<file path="config.mk">
export PLATFORM = asap7
export DESIGN_NAME = restoring_divider_flat
export DESIGN_NICKNAME = d
export VERILOG_FILES = /design/src/rtl/restoring_divider_if.sv /design/src/rtl/restoring_divider.sv /design/src/flat_wrapper.sv
export SDC_FILE = /design/constraint.sdc
export NUM_CORES = 1
export LEC_CHECK = 0
export ABC_AREA = 1
export BUFFER_PORTS_ARGS = -buffer_cell BUFx2_ASAP7_75t_R
export CORE_ASPECT_RATIO = 1.4
export CORE_MARGIN = 2.5
export CORE_UTILIZATION = 50
export CORNER = WC
export DETAILED_ROUTE_END_ITERATION = 10
export GPL_TIMING_DRIVEN = 0
export PLACE_DENSITY_LB_ADDON = 0.15
export SYNTH_ARGS = -nofsm -noshare
export SYNTH_HDL_FRONTEND = slang
export SYNTH_SLANG_ARGS = --single-unit
</file>
<file path="constraint.sdc">
# times in ps, capacitances in fF
create_clock -name clk -period 335 [get_ports clk]
set_input_delay 67 -clock clk [delete_from_list [all_inputs] [get_ports clk]]
set_output_delay 67 -clock clk [all_outputs]
set_load 0.5 [all_outputs]
</file>
<file path="src/rtl/restoring_divider_if.sv">
// Handshake and operand/result bus for restoring_divider.
// master: the requester (drives start and operands); slave: the divider.
interface restoring_divider_if #(
  parameter int WIDTH = 4
);
  logic                 start;
  logic [2*WIDTH-1:0]   dividend;
  logic [WIDTH-1:0]     divisor;
  logic                 busy;
  logic                 done;
  logic [2*WIDTH-1:0]   quotient;
  logic [WIDTH-1:0]     remainder;
  logic                 div_by_zero;

  modport master (
    output start, dividend, divisor,
    input  busy, done, quotient, remainder, div_by_zero
  );

  modport slave (
    input  start, dividend, divisor,
    output busy, done, quotient, remainder, div_by_zero
  );
endinterface

</file>
<file path="src/rtl/restoring_divider.sv">
// Sequential restoring divider: 2W-bit dividend / W-bit divisor,
// one quotient bit per clock, start/busy/done handshake.
// Optional feature macro: DIV_ZERO_DETECT_EN -- a zero divisor skips the
// iterations and reports div_by_zero with the natural all-ones result.
module restoring_divider #(
  parameter int WIDTH = 4
) (
  input  logic               clk,
  input  logic               rst,
  restoring_divider_if.slave bus
);
  localparam int DW = 2 * WIDTH;
  localparam int CW = $clog2(DW) + 1;

  typedef enum logic [1:0] {IDLE, RUN, DONE} state_t;

  state_t          state;
  logic [WIDTH:0]  rem_r;
  logic [DW-1:0]   q_r;
  logic [CW-1:0]   cnt;
  logic [WIDTH-1:0] dvs_r;
  logic            busy_r;
  logic            done_r;
  logic [DW-1:0]   quo_r;
  logic [WIDTH-1:0] rem_out_r;

  logic [WIDTH:0]  r_shift;
  logic            ge;
  logic [WIDTH:0]  r_next;
  logic [DW-1:0]   q_next;

  // One restoring step: shift in the next dividend bit, subtract if it fits.
  always_comb begin
    r_shift = {rem_r[WIDTH-1:0], q_r[DW-1]};
    ge      = (r_shift >= {1'b0, dvs_r});
    r_next  = ge ? (r_shift - {1'b0, dvs_r}) : r_shift;
    q_next  = {q_r[DW-2:0], ge};
  end

`ifdef DIV_ZERO_DETECT_EN
  logic dz_r;
  assign bus.div_by_zero = dz_r;
`else
  assign bus.div_by_zero = 1'b0;
`endif

  assign bus.busy      = busy_r;
  assign bus.done      = done_r;
  assign bus.quotient  = quo_r;
  assign bus.remainder = rem_out_r;

  // Control FSM with datapath; results hold until the next operation's DONE.
  always_ff @(posedge clk) begin
    if (rst) begin
      state     <= IDLE;
      rem_r     <= '0;
      q_r       <= '0;
      cnt       <= '0;
      dvs_r     <= '0;
      busy_r    <= 1'b0;
      done_r    <= 1'b0;
      quo_r     <= '0;
      rem_out_r <= '0;
`ifdef DIV_ZERO_DETECT_EN
      dz_r      <= 1'b0;
`endif
    end else begin
      case (state)
        IDLE: begin
          done_r <= 1'b0;
          if (bus.start) begin
            dvs_r <= bus.divisor;
            rem_r <= '0;
            q_r   <= bus.dividend;
            cnt   <= '0;
`ifdef DIV_ZERO_DETECT_EN
            if (bus.divisor == '0) begin
              state     <= DONE;
              done_r    <= 1'b1;
              quo_r     <= '1;
              rem_out_r <= bus.dividend[WIDTH-1:0];
              dz_r      <= 1'b1;
            end else
`endif
            begin
              state  <= RUN;
              busy_r <= 1'b1;
            end
          end
        end
        RUN: begin
          rem_r <= r_next;
          q_r   <= q_next;
          cnt   <= cnt + 1'b1;
          // Last step: publish the result of this cycle's iteration directly.
          if (cnt == CW'(DW - 1)) begin
            state     <= DONE;
            busy_r    <= 1'b0;
            done_r    <= 1'b1;
            quo_r     <= q_next;
            rem_out_r <= r_next[WIDTH-1:0];
`ifdef DIV_ZERO_DETECT_EN
            dz_r      <= 1'b0;
`endif
          end
        end
        DONE: begin
          done_r <= 1'b0;
          state  <= IDLE;
        end
        default: state <= IDLE;
      endcase
    end
  end
endmodule
</file>
<file path="src/flat_wrapper.sv">
// flat-port wrapper written by rule: the top's interface ports become plain ports
module restoring_divider_flat 
#(
  parameter int WIDTH = 4
)
  (clk, rst, bus_start, bus_dividend, bus_divisor, bus_busy, bus_done, bus_quotient, bus_remainder, bus_div_by_zero);
  restoring_divider_if #(.WIDTH(WIDTH)) bus_i ();
  input  logic clk;
  input  logic rst;
  input wire logic [$bits(bus_i.start)-1:0] bus_start;
  input wire logic [$bits(bus_i.dividend)-1:0] bus_dividend;
  input wire logic [$bits(bus_i.divisor)-1:0] bus_divisor;
  output wire logic [$bits(bus_i.busy)-1:0] bus_busy;
  output wire logic [$bits(bus_i.done)-1:0] bus_done;
  output wire logic [$bits(bus_i.quotient)-1:0] bus_quotient;
  output wire logic [$bits(bus_i.remainder)-1:0] bus_remainder;
  output wire logic [$bits(bus_i.div_by_zero)-1:0] bus_div_by_zero;
  assign bus_i.start = bus_start;
  assign bus_i.dividend = bus_dividend;
  assign bus_i.divisor = bus_divisor;
  assign bus_busy = bus_i.busy;
  assign bus_done = bus_i.done;
  assign bus_quotient = bus_i.quotient;
  assign bus_remainder = bus_i.remainder;
  assign bus_div_by_zero = bus_i.div_by_zero;
  restoring_divider #(.WIDTH(WIDTH)) u_core (.clk(clk), .rst(rst), .bus(bus_i));
endmodule
</file>
### Yosys cells after proc, flatten, opt, wreduce, memory -nomap -nowiden

Index checks and enable logic that the tools add are counted.

| cells by class | value |
|---|---|
| muxes and demuxes | 15 |
| reductions and logical operators | 10 |
| $lt $le $gt $ge | 1 |
| equality and inequality tests | 5 |
| add/subtract/negate cells | 2 |

Operators by type and width:

| operator | number |
|---|---|
| $pmux 4 s2 | 2 |
| $pmux 8 s2 | 1 |
| $mux 4 | 3 |
| $reduce_and 2->1 | 5 |
| $mux 8 | 1 |
| $ge 5x4->1 | 1 |
| $add 4x1->4 const B | 1 |
| $eq 4x3->1 const B | 1 |
| $mux 2 | 2 |
| $pmux 1 s2 | 2 |
| $pmux 2 s2 | 1 |
| $reduce_bool 2->1 | 2 |
| $sub 4x4->4 | 1 |
| $mux 1 | 3 |
| $reduce_and 3->1 | 1 |
| $eq 2x1->1 const B | 1 |
| $eq 2x2->1 const B | 1 |
| $logic_not 2->1 | 1 |
| $ne 2x1->1 const B | 1 |
| $ne 2x2->1 const B | 1 |
| $reduce_or 2->1 | 1 |

| word-level totals | value |
|---|---|
| logic and storage cells | 42 |
| bits in registers | 36 |
| input port bits | 15 |

### Longest topological paths before layout

Gate-level depths: netlist of the first run.

| logic depth | value |
|---|---|
| depth in word-level cells | 4 |
| gate-level depth with buffers | 9 |
| gate-level depth less buffers | 9 |

### Least setup slack after synthesis of the first run

Ideal clock, no wire load.

| timing | value |
|---|---|
| path type | reg-to-reg |
| start point | reg u_core.state[1] |
| end point | reg u_core.rem_out_r[0] (netlist: u_core.bus.remainder[0]) |
| data required time | 305.0 ps |
| buffers on the path | 1 |
| setup time | 30.0 ps |
| arrival | 335.6 ps |
| setup slack | -30.6 ps |
| stages on the path, launching flop included | 8 |
| cells stage by stage | DFFHQNx1 INVx3 NOR2x1 AND2x2 INVx2 BUFx3 AO21x1 AOI21x1 |

| between the ends | value |
|---|---|
| word-level cells in the longest chain between the ends | 2 |

Ends and longest elaborated chain:

| item | line | source |
|---|---|---|
| start: declaration | restoring_divider.sv:17 | `state_t state;` |
| start signal: assignment | restoring_divider.sv:55 | `state <= IDLE;` |
| start signal: assignment | restoring_divider.sv:86 | `state <= RUN;` |
| start signal: assignment | restoring_divider.sv:97 | `state <= DONE;` |
| $eq 2x1->1 | restoring_divider.sv:68 | `case (state)` |
| $reduce_and 2->1 (no source line) | -- |  |
| end signal: assignment | restoring_divider.sv:101 | `rem_out_r <= r_next[WIDTH-1:0];` |
| end: declaration | restoring_divider.sv:25 | `logic [WIDTH-1:0] rem_out_r;` |

Every way passes these cells.
A chain may end at the register's enable or synchronous reset.

### Worst setup path in the final report of the first run

| timing | value |
|---|---|
| start point | reg u_core.dvs_r[1] |
| end point | reg u_core.rem_out_r[0] (netlist: u_core.bus.remainder[0]) |

| between the ends | value |
|---|---|
| word-level cells in the longest chain between the ends | 2 |

Ends and longest elaborated chain:

| item | line | source |
|---|---|---|
| start: declaration | restoring_divider.sv:21 | `logic [WIDTH-1:0] dvs_r;` |
| start signal: assignment | restoring_divider.sv:72 | `dvs_r <= bus.divisor;` |
| $ge 5x4->1 | restoring_divider.sv:35 | `ge = (r_shift >= {1'b0, dvs_r});` |
| $mux 4 | restoring_divider.sv:36 | `r_next = ge ? (r_shift - {1'b0, dvs_r}) : r_shift;` |

Every way passes these cells.

==> insert_results.sql, run 1 <==
INSERT INTO impl_metrics (metric_group, metric, value, unit) VALUES
('run_status', 'run_status', 'complete, but fails checks', ''),
('run_status', 'violations', 'setup timing', ''),
('critical_path', 'worst_setup_endpoint', 'u_core.bus.remainder[0]', ''),
('critical_path', 'cp-end-kind', 'register', ''),
('place', 'gpl.final_weighted_congestion', '0.487', ''),
('sta', 'setup_viol', '11', ''),
('critical_path', 'critical_path_startpoint_category', 'register', ''),
('synth', 'synth_compound_gate_area_share', '0.312', ''),
('cells_and_area', 'layoutNonFillerInstCount', '340', ''),
('cells_and_area', 'mostFrequentLayoutCell', 'BUFx2_ASAP7_75t_R', ''),
('clocking', 'clkSlewWorstSetupHoldPaths', '48', 'ps'),
('sta', 'timing.setup.tns', '-190', 'ps'),
('global_route', 'grt_util_all_layers', '0.0410', ''),
('place', 'detailed_place_hpwl', '378', 'microns'),
('sta', 'final.min_clock_period', '362', 'ps'),
('clocking', 'cts_inserted_buffers', '5', ''),
('global_route', 'first_global_vias', '1750', ''),
('min_path', 'min-delay-path-class', 'in2reg', ''),
('global_route', 'maximum_number_of_pins_on_one_net_before_global_route_repair', '11', ''),
('detailed_routing', 'routedWlPerCell', '1.47', 'microns'),
('global_route', 'grt_first_pass_wirelength', '798', 'microns'),
('floorplanning', 'width_of_the_die', '11.1', 'microns'),
('clocking', 'cts_hold_repair.buffers', '0', ''),
('place', 'pre_cts_slack', '-53.8', 'ps'),
('sta', 'tightest_slew', '95.4', 'ps'),
('detailed_routing', 'drc_errors', '0', ''),
('floorplanning', 'die_area', '152', 'sq um'),
('floorplanning', 'effective_utilization_at_floorplan', '0.518', ''),
('clocking', 'tritoncts', 'done', ''),
('detailed_routing', 'dr.first_iter.drc_count', '17', ''),
('cells_and_area', 'antenna_cells_inserted', '0', ''),
('sta', 'achievable-frequency', '2760', 'MHz'),
('sta', 'finalWorstSetupSlack', '-27.3', 'ps'),
('detailed_routing', 'wire_length_on_m2', '197', 'microns'),
('synth', 'largest_family_of_logic_cells_by_synthesized_area', 'compound AO/OA/AOI/OAI gates', ''),
('cells_and_area', 'final_nets', '294', ''),
('cells_and_area', 'post-route-cell-area', '34.5', 'sq um'),
('critical_path', 'worstReg2RegStart', 'u_core.dvs_r[1]', ''),
('cells_and_area', 'layout-area-overhead-vs-synth', '30.4', '%'),
('synth', 'synth_area_leaders', 'DFFHQNx1_ASAP7_75t_R (40%), AOI21x1_ASAP7_75t_R (7.5%), INVx1_ASAP7_75t_R (6.5%)', ''),
('synth', 'avgSynthCellArea', '0.125', 'sq um'),
('detailed_routing', 'route.detailed.vias_per_inst', '5.58', ''),
('clocking', 'clkSinkCount', '36', ''),
('synth', 'yosys.cell_types.count', '27', ''),
('floorplanning', 'floorplan.die.height', '13.6', 'microns'),
('sta', 'rsz0062_at_grt', 'yes', ''),
('synth', 'synth_simple_gate_area_frac', '0.146', ''),
('critical_path', 'worstPathRequired', '390', 'ps'),
('sta', 'setup_clock_skew_after_layout', '6.30', 'ps'),
('synth', 'synth.yosys.seq_area_share', '0.397', ''),
('sta', 'max-slew-margin-rel', '0.702', ''),
('pwr', 'static-leakage-power', '454', 'nW'),
('synth', 'yosysTopAreaCellShare', '0.397', ''),
('min_path', 'hold_crit_depth', '2', ''),
('cells_and_area', 'final_core_util', '0.675', ''),
('critical_path', 'worst_ep_arrival_time', '417', 'ps'),
('floorplanning', 'num_io_pins', '30', ''),
('synth', 'yosys_warnings', '1', ''),
('critical_path', 'reg2regPathDepth', '8', ''),
('run', 'drv.max_cap_violation_count', '0', ''),
('synth', 'synthesized_area_fraction_occupied_by_xor_and_xnor_cells', '0.0243', ''),
('critical_path', 'critPathMaxFanout', '8', ''),
('clocking', 'cts_max_level', '2', ''),
('clocking', 'insertion_delay_to_the_later_sink_of_the_worst_skew_pair', '76', 'ps'),
('place', 'post-place-cells', '302', ''),
('detailed_routing', 'wl_m3', '238', 'microns'),
('cells_and_area', 'final_layout_size_suffix_gt1_frac', '0.450', ''),
('clocking', 'cts_max_path_buffers', '2', ''),
('pwr', 'pwr_density_cell', '6230', 'mW/mm^2'),
('detailed_routing', 'vias', '1897', ''),
('critical_path', 'crit_start', 'u_core.dvs_r[1]', '');
## how the worst min path moves through the flow
stage                                 startpoint                endpoint
after floorplan           u_core.bus.quotient[7]  u_core.bus.quotient[7]
after global placement    u_core.bus.quotient[4]  u_core.bus.quotient[4]
after detailed placement  u_core.bus.quotient[2]  u_core.bus.quotient[2]
after CTS                         bus_divisor[1]         u_core.dvs_r[1]
after global routing              bus_divisor[1]         u_core.dvs_r[1]
final                             bus_divisor[0]         u_core.dvs_r[0]
## critical path, stage by stage (launching register included)
cell and delay [ps]:
DFFHQNx1_ASAP7_75t_R 104, BUFx3_ASAP7_75t_R 40, AOI22x1_ASAP7_75t_R 22, AOI21x1_ASAP7_75t_R 24
AOI21x1_ASAP7_75t_R 53, INVx2_ASAP7_75t_R 35, NOR2x2_ASAP7_75t_R 24, NOR2x1_ASAP7_75t_R 19
AOI21x1_ASAP7_75t_R 19
## per-layer routing
metal,vias up,track usage,share of wire
M1,810,-,-
M2,995,0.0849,0.39
M3,78,0.0799,0.48
M4,14,0.0219,0.096
M5,0,0.0128,0.030
M6,0,0,0
M7,-,0,0
## area by class of cell
type	instances	area, sq um
fill	296	16.6
multi-input combinational	120	13.5
sequential	36	10.5
timing repair buffer	60	4.77
inverter	43	2.11
tap	62	1.81
buffer	11	1.17
clock buffer	7	0.598
tie	1	0.0437
## kinds of logic (layout without fill, tap and decap cells)
family	after synthesis	after routing
AO/OA/AOI/OAI	71	71
buffers and inverters	55	121
AND/OR/NAND/NOR	44	44
flip-flops	36	36
XOR/XNOR	4	4
adder cells (fa/ha/maj)	1	1
other	1	1
## Yosys cell counts
master and n:
AND2x2_ASAP7_75t_R 8, AND3x1_ASAP7_75t_R 4, AO21x1_ASAP7_75t_R 18, AO22x1_ASAP7_75t_R 1, AO32x1_ASAP7_75t_R 1, AOI211x1_ASAP7_75t_R 1
AOI21x1_ASAP7_75t_R 17, AOI221x1_ASAP7_75t_R 7, AOI22x1_ASAP7_75t_R 1, BUFx2_ASAP7_75t_R 8, BUFx3_ASAP7_75t_R 3, BUFx4f_ASAP7_75t_R 1
DFFHQNx1_ASAP7_75t_R 36, FAx1_ASAP7_75t_R 1, INVx1_ASAP7_75t_R 39, INVx2_ASAP7_75t_R 2, INVx3_ASAP7_75t_R 1, INVx4_ASAP7_75t_R 1
NAND2x1_ASAP7_75t_R 11, NOR2x1_ASAP7_75t_R 15, OA211x2_ASAP7_75t_R 3, OA21x2_ASAP7_75t_R 15, OAI21x1_ASAP7_75t_R 7, OR3x1_ASAP7_75t_R 6
TIELOx1_ASAP7_75t_R 1, XNOR2x2_ASAP7_75t_R 1, XOR2x2_ASAP7_75t_R 3
## per-stage QoR
stage / total power, mW / hold slack, ps
finish: 0.215 / 19.9
global route: 0.222 / 11.4
CTS: 0.212 / 17.0
detailed placement: 0.156 / 78.3
global placement: 0.156 / 77.6
floorplan: 0.150 / 75.5
## report_power, final
group	internal, mW	leakage, nW	switching [mW]
registers	0.105	95.4	0.00350
logic	0.0268	350	0.0276
clock network	0.0204	8.49	0.0308
## flip-flops by register name (all words and copies together) (netlist names)
name	count
u_core.bus.busy	1
u_core.cnt	4
u_core.rem_r	4
u_core.state	2
u_core.dvs_r	4
u_core.bus.remainder	4
u_core.q_r	8
u_core.bus.quotient	8
u_core.bus.done	1
## timing repair
item / CTS / global route
resized for setup: 14 / 11
setup buffers: 19 / 13
gates cloned: 0 / 0
pin swaps: 12 / 15
endpoints found under the setup margin: 28 / 20
(Power assumes the default switching activity.)
==> run 2, diff against run 1 <==
- ABC_AREA: 1 -> not set
==> insert_results.sql, run 2 <==
INSERT INTO impl_metrics (metric_group, metric, value, unit) VALUES
('run_status', 'run_status', 'complete, but fails checks', ''),
('run_status', 'violations', 'setup timing', ''),
('sta', 'final_cycle_utilization_of_the_critical_path', '1.23', ''),
('detailed_routing', 'drt_pre_antenna_iters', '2', ''),
('clocking', 'cts_inserted_buffers', '5', ''),
('cells_and_area', 'antenna_cells_inserted', '0', ''),
('synth', 'leading_post_synthesis_cells_by_instance_count', 'DFFHQNx1_ASAP7_75t_R (36), INVx1_ASAP7_75t_R (32), NAND2x1_ASAP7_75t_R (23)', ''),
('critical_path', 'critPathMaxFanout', '2', ''),
('place', 'post-place-cells', '321', ''),
('pwr', 'share_comb_of_total_power', '0.240', ''),
('critical_path', 'path_class', 'reg2reg', ''),
('cells_and_area', 'layout-area-overhead-vs-synth', '26.2', '%'),
('pwr', 'peakVddDrop', '1600', 'uV'),
('synth', 'yosysTopAreaCellShare', '0.364', ''),
('floorplanning', 'floorplan.die.height', '14.0', 'microns'),
('cells_and_area', 'highest_count_cells_in_the_layout_ignoring_fill_and_taps', 'BUFx2_ASAP7_75t_R (62), DFFHQNx1_ASAP7_75t_R (36), INVx1_ASAP7_75t_R (29)', ''),
('global_route', 'maximum_number_of_pins_on_one_net_before_global_route_repair', '11', ''),
('floorplanning', 'num_io_pins', '30', ''),
('synth', 'yosysTopAreaCell', 'DFFHQNx1_ASAP7_75t_R', ''),
('synth', 'syn-instance-count', '230', ''),
('sta', 'max-slew-margin-rel', '0.668', ''),
('place', 'pre_cts_slack', '-94.1', 'ps'),
('floorplanning', 'std_cell_rows', '32', ''),
('floorplanning', 'die_area', '160', 'sq um'),
('cells_and_area', 'post-route-cell-area', '36.4', 'sq um'),
('synth', 'ys.flop_type', 'DFFHQNx1_ASAP7_75t_R', ''),
('clocking', 'insertion_delay_to_the_later_sink_of_the_worst_skew_pair', '78', 'ps'),
('cells_and_area', 'layoutNonFillerInstCount', '353', ''),
('global_route', 'first_global_vias', '2101', ''),
('sta', 'final.min_clock_period', '411', 'ps'),
('cells_and_area', 'final_layout_size_suffix_gt1_frac', '0.495', ''),
('critical_path', 'crit_path_buf_inv_count', '1', ''),
('global_route', 'grt_util_all_layers', '0.0483', ''),
('min_path', 'hold_crit_depth', '2', ''),
('pwr', 'pwr_density_cell', '5960', 'mW/mm^2'),
('clocking', 'cts_max_path_buffers', '2', ''),
('critical_path', 'cp_slowest_cell', 'DFFHQNx1_ASAP7_75t_R', ''),
('place', 'io_buffers', '27', ''),
('detailed_routing', 'routed_wl', '648', 'microns'),
('synth', 'yosys_warnings', '1', ''),
('sta', 'whs', '30.3', 'ps'),
('pwr', 'sw_ratio', '0.280', ''),
('place', 'post_dp_cell_area', '32.9', 'sq um'),
('sta', 'setup_clock_skew_after_layout', '9.17', 'ps'),
('detailed_routing', 'routedWlPerCell', '1.84', 'microns'),
('sta', 'hold_viol', '0', ''),
('pwr', 'internal_power', '0.156', 'mW'),
('sta', 'finalMaxSlewViolations', '0', ''),
('cells_and_area', 'final_nets', '305', ''),
('critical_path', 'crit_path_frequent_cell', 'XNOR2x2_ASAP7_75t_R', ''),
('detailed_routing', 'drc_errors', '0', ''),
('synth', 'syn-cell-area', '28.8', 'sq um'),
('place', 'gpl.final_weighted_congestion', '0.525', ''),
('synth', 'synth.yosys.seq_area_share', '0.364', ''),
('sta', 'rsz0062_at_grt', 'yes', ''),
('critical_path', 'critical_path.top_delay_family', 'XOR/XNOR gates', ''),
('pwr', 'seq_power_share', '0.500', ''),
('clocking', 'tritoncts', 'done', ''),
('detailed_routing', 'route.detailed.vias_per_inst', '6.39', ''),
('critical_path', 'worst-path-stages', '8', ''),
('clocking', 'cts_max_level', '2', ''),
('sta', 'achievable-frequency', '2440', 'MHz'),
('critical_path', 'worstPathRequired', '393', 'ps'),
('clocking', 'clkSinkCount', '36', ''),
('synth', 'async_flop_share', '0', ''),
('synth', 'number_of_synthesized_register_bits', '36', ''),
('clocking', 'clkSlewWorstSetupHoldPaths', '53', 'ps'),
('critical_path', 'critical_path_startpoint_category', 'register', ''),
('cells_and_area', 'mostFrequentLayoutCell', 'BUFx2_ASAP7_75t_R', ''),
('floorplanning', 'core-area', '55.1', 'sq um'),
('min_path', 'min-delay-path-class', 'in2reg', ''),
('critical_path', 'cp-end-kind', 'register', ''),
('critical_path', 'worst_ep_arrival_time', '469', 'ps'),
('detailed_routing', 'dr.first_iter.drc_count', '61', ''),
('floorplanning', 'effective_utilization_at_floorplan', '0.524', ''),
('pwr', 'clock_power_share', '0.260', ''),
('synth', 'yosys.cell_types.count', '37', ''),
('detailed_routing', 'vias', '2254', ''),
('critical_path', 'reg2regPathDepth', '8', ''),
('detailed_routing', 'drt.antenna.violating_nets', '0', ''),
('critical_path', 'cp_cell_sequence', 'INVx1 -> AND2x2 -> FAx1 -> XNOR2x2 -> XNOR2x2 -> OR3x1 -> AOI21x1 -> AO221x2', ''),
('synth', 'synthesis.nets', '246', ''),
('pwr', 'netSwitchingPower', '0.0606', 'mW'),
('run', 'drv.max_cap_violation_count', '0', ''),
('sta', 'setup_viol', '20', ''),
('synth', 'avgSynthCellArea', '0.125', 'sq um'),
('pwr', 'static-leakage-power', '503', 'nW'),
('global_route', 'grt.overflow.total', '0', ''),
('clocking', 'clk_root_buffer_cell', 'BUFx2_ASAP7_75t_R', ''),
('synth', 'synth_most_common_cell', 'DFFHQNx1_ASAP7_75t_R', ''),
('floorplanning', 'width_of_the_die', '11.4', 'microns'),
('sta', 'tightest_slew', '106', 'ps'),
('pwr', 'p_total', '0.217', 'mW'),
('critical_path', 'critical-path-max-stage-delay', '92', 'ps'),
('synth', 'synth_area_leaders', 'DFFHQNx1_ASAP7_75t_R (36%), OA211x2_ASAP7_75t_R (8.9%), NAND2x1_ASAP7_75t_R (7.0%)', ''),
('place', 'detailed_place_hpwl', '441', 'microns'),
('sta', 'finalWorstSetupSlack', '-75.6', 'ps'),
('global_route', 'grt_first_pass_wirelength', '1.01', 'mm');
-- run 2: repair_timing --
item	CTS	global route
endpoints found under the setup margin	33	34
setup buffers	33	6
resized for setup	14	19
pin swaps	21	11
cloned	2	2
hold buffers	0	0
-- run 2: path summary, 6_finish.rpt --
path | startpoint | endpoint | slack [ps]
setup / recovery | u_core.dvs_r[0] | u_core.bus.remainder[2] | -76
hold / removal | bus_divisor[2] | u_core.dvs_r[2] | 30
hold reg to reg | u_core.q_r[5] | u_core.q_r[5] | 94
setup reg to reg | u_core.dvs_r[0] | u_core.bus.remainder[2] | -76
-- run 2: final cells by class --
type                       instances  area, sq um
fill                             310         18.6
timing repair buffer              67         5.89
tie                                1       0.0437
inverter                          34         1.60
sequential                        36         10.5
tap                               64         1.87
multi-input combinational        131         14.5
buffer                            13         1.34
clock buffer                       7        0.642
-- run 2: cell families after synthesis --
| family | count (synthesis) | share of synthesized area |
|---|---|---|
| AOI/OAI and AO/OA | 65 | 0.281 |
| and+or+nand+nor | 63 | 0.200 |
| buffers and inverters | 62 | 0.135 |
| DFF | 36 | 0.364 |
| xor gates and xnor gates | 2 | 0.0111 |
| adders and majority gates | 1 | 0.00708 |
| other | 1 | 0.00152 |
-- run 2: per-layer routing --
metal / share of wire / vias to the layer above / global-route usage / wire length (microns)
M1: - / 891 / - / -
M2: 0.33 / 1214 / 0.0902 / 214
M3: 0.53 / 126 / 0.104 / 344
M4: 0.10 / 23 / 0.0248 / 65
M5: 0.034 / 0 / 0.0142 / 22
M6: 0 / 0 / 0 / 0
M7: 0 / - / 0 / 0
-- run 2: power groups by stage --
stage                     registers [mW]  logic (mW)  clock network, mW
after floorplan                    0.113      0.0359                  0
after global placement             0.114      0.0419                  0
after detailed placement           0.114      0.0421                  0
after CTS                          0.108      0.0506             0.0570
after global routing               0.109      0.0543             0.0600
final                              0.108      0.0520             0.0564
-- run 2: stage by stage --
stage	TNS [ps]	util
global placement	-1320	0.598
CTS	-695	0.651
global route	-997	0.661
finish	-807	0.661
detailed placement	-1320	0.598
floorplan	-646	-
==> run 3, diff against run 2 <==
- CORE_UTILIZATION: 50 -> 35
==> insert_results.sql, run 3 (synthesized netlist as in run 2, its figures left out) <==
INSERT INTO impl_metrics (metric_group, metric, value, unit) VALUES
('critical_path', 'cp_cell_sequence', 'AND2x2 -> FAx1 -> XNOR2x2 -> XNOR2x2 -> OR3x1 -> AOI21x1 -> AO221x2', ''),
('critical_path', 'path_class', 'reg2reg', ''),
('detailed_routing', 'drc_errors', '0', ''),
('detailed_routing', 'vias', '2213', ''),
('critical_path', 'cp-end-kind', 'register', ''),
('global_route', 'first_global_vias', '2150', ''),
('sta', 'final.min_clock_period', '409', 'ps'),
('critical_path', 'critical-path-max-stage-delay', '104', 'ps'),
('clocking', 'tritoncts', 'done', ''),
('critical_path', 'crit-reg2reg-capture', 'u_core.bus.remainder[2]', ''),
('critical_path', 'critical_path_startpoint_category', 'register', ''),
('detailed_routing', 'drt_pre_antenna_iters', '4', ''),
('clocking', 'clk_root_buffer_cell', 'BUFx2_ASAP7_75t_R', ''),
('clocking', 'cts_inserted_buffers', '5', ''),
('cells_and_area', 'antenna_cells_inserted', '0', ''),
('clocking', 'clkSinkCount', '36', ''),
('critical_path', 'reg2regPathDepth', '7', ''),
('run_status', 'run_status', 'complete, but fails checks', ''),
('pwr', 'pwr_density_cell', '5880', 'mW/mm^2'),
('min_path', 'hold_start', 'bus_divisor[1]', ''),
('place', 'post-place-cells', '335', ''),
('clocking', 'clkSlewWorstSetupHoldPaths', '54', 'ps'),
('min_path', 'hold_crit_depth', '2', ''),
('sta', 'finalMaxSlewViolations', '0', ''),
('global_route', 'grt_util_all_layers', '0.0422', ''),
('cells_and_area', 'post-route-cell-area', '36.7', 'sq um'),
('cells_and_area', 'highest_count_cells_in_the_layout_ignoring_fill_and_taps', 'BUFx2_ASAP7_75t_R (60), DFFHQNx1_ASAP7_75t_R (36), INVx1_ASAP7_75t_R (28)', ''),
('floorplanning', 'die_area', '199', 'sq um'),
('run', 'drv.max_cap_violation_count', '0', ''),
('detailed_routing', 'dr.first_iter.drc_count', '77', ''),
('floorplanning', 'effective_utilization_at_floorplan', '0.360', ''),
('global_route', 'grt_first_pass_wirelength', '1.07', 'mm'),
('sta', 'hold_viol', '0', ''),
('sta', 'setup_viol', '20', ''),
('place', 'detailed_place_hpwl', '477', 'microns'),
('detailed_routing', 'routed_wl', '687', 'microns'),
('place', 'pre_cts_slack', '-94.3', 'ps'),
('floorplanning', 'std_cell_rows', '39', ''),
('cells_and_area', 'layout-area-overhead-vs-synth', '27.1', '%'),
('critical_path', 'worst_ep_arrival_time', '470', 'ps'),
('detailed_routing', 'route.detailed.vias_per_inst', '6.00', ''),
('clocking', 'cts_max_level', '2', ''),
('cells_and_area', 'final_nets', '307', ''),
('critical_path', 'worstPathRequired', '396', 'ps'),
('sta', 'finalWorstSetupSlack', '-73.8', 'ps'),
('cells_and_area', 'filler_cell_count', '472', ''),
('critical_path', 'cp_slowest_cell', 'DFFHQNx1_ASAP7_75t_R', ''),
('clocking', 'cts_max_path_buffers', '2', ''),
('place', 'io_buffers', '27', ''),
('cells_and_area', 'final_layout_size_suffix_gt1_frac', '0.502', ''),
('critical_path', 'crit_path_frequent_cell', 'XNOR2x2_ASAP7_75t_R', ''),
('place', 'post_dp_cell_area', '33.3', 'sq um'),
('pwr', 'static-leakage-power', '497', 'nW'),
('cells_and_area', 'layoutNonFillerInstCount', '369', ''),
('floorplanning', 'core-area', '80.2', 'sq um'),
('run_status', 'violations', 'setup timing', ''),
('place', 'gpl.final_weighted_congestion', '0.541', ''),
('global_route', 'grt.overflow.total', '0', ''),
('sta', 'final_cycle_utilization_of_the_critical_path', '1.22', ''),
('cells_and_area', 'final-seq-area', '10.5', 'sq um'),
('critical_path', 'critPathMaxFanout', '4', ''),
('sta', 'achievable-frequency', '2450', 'MHz'),
('floorplanning', 'num_io_pins', '30', ''),
('sta', 'setup_clock_skew_after_layout', '8.39', 'ps'),
('pwr', 'peakVddDrop', '1610', 'uV'),
('critical_path', 'worstReg2RegStart', 'u_core.q_r[7]', ''),
('sta', 'max-slew-margin-rel', '0.681', ''),
('floorplanning', 'floorplan.die.height', '15.7', 'microns'),
('cells_and_area', 'mostFrequentLayoutCell', 'BUFx2_ASAP7_75t_R', ''),
('min_path', 'min-delay-path-class', 'in2reg', ''),
('min_path', 'sink_of_the_worst_hold_path', 'u_core.dvs_r[1]', ''),
('sta', 'tightest_slew', '102', 'ps'),
('detailed_routing', 'drt.antenna.violating_nets', '0', ''),
('detailed_routing', 'routedWlPerCell', '1.86', 'microns'),
('critical_path', 'ff2ff_setup_slack', '-74', 'ps'),
('global_route', 'maximum_number_of_pins_on_one_net_before_global_route_repair', '11', ''),
('sta', 'rsz0062_at_grt', 'yes', ''),
('clocking', 'insertion_delay_to_the_later_sink_of_the_worst_skew_pair', '81', 'ps'),
('floorplanning', 'width_of_the_die', '12.7', 'microns'),
('cells_and_area', 'multiInputGateArea', '14.5', 'sq um');
## run 3: changes by cell type in the layout (fill, tap and decap cells not counted), moves of 2 or more
cell and change:
BUFx3_ASAP7_75t_R +5, BUFx4f_ASAP7_75t_R +3, BUFx2_ASAP7_75t_R -2, BUFx6f_ASAP7_75t_R -2
## run 3: report_power, final
part | internal, mW | switching (mW)
Combinational | 0.0275 | 0.0248
Clock | 0.0204 | 0.0338
Sequential | 0.105 | 0.00374
## run 3: metrics by stage
stage               hold slack, ps   util  power (mW)  setup TNS [ps]
finish                        28.8  0.457       0.216            -901
detailed placement            94.0  0.416       0.157           -1418
global route                  21.7  0.457       0.222           -1159
global placement              94.6  0.416       0.157           -1487
CTS                           26.7  0.452       0.214            -869
floorplan                     88.2      -       0.149            -646
## run 3: worst max-delay path by stage
stage,cells past startpoint,startpoint,endpoint,slack [ps]
final,7,u_core.q_r[7],u_core.bus.remainder[2],-74
after global routing,7,u_core.q_r[7],u_core.bus.remainder[2],-83
after CTS,7,u_core.q_r[7],u_core.bus.remainder[2],-75
after detailed placement,8,u_core.dvs_r[0],u_core.bus.remainder[2],-94
after global placement,8,u_core.dvs_r[0],u_core.bus.remainder[2],-96
after floorplan,8,u_core.dvs_r[0],u_core.bus.remainder[2],-78
## run 3: area by class of cell
| class | instances | area share |
|---|---|---|
| plain buffers | 15 | 0.0421 |
| clock buffers | 7 | 0.0163 |
| inverters | 34 | 0.0441 |
| multi-input cells | 131 | 0.395 |
| flip-flops and latches | 36 | 0.286 |
| well taps | 78 | 0.0620 |
| tie cells | 1 | 0.00119 |
| repair buffers | 67 | 0.153 |
## run 3: critical path, delay by kind of cell (launching register included)
family | cells | cell delay, ps
simple gates | 2 | 95
compound gates | 2 | 51
flops | 1 | 104
xor+xnor | 2 | 105
fa+ha+maj | 1 | 33
## run 3: routing by layer
metal | vias to the layer above | share of wire | routed length, microns | global-route usage
M1 | 895 | - | - | -
M2 | 1189 | 0.34 | 234 | 0.0738
M3 | 108 | 0.52 | 357 | 0.0918
M4 | 21 | 0.095 | 65 | 0.0220
M5 | 0 | 0.044 | 30 | 0.0168
M6 | 0 | 0 | 0 | 0
M7 | - | 0 | 0 | 0
## run 3: repair_timing
item                       4_1_cts  5_1_grt
pin swaps                       15       13
cloned                           3        0
setup buffers                   31       10
setup endpoints to repair       33       28
hold buffers                     0        0
resized for setup               19        9
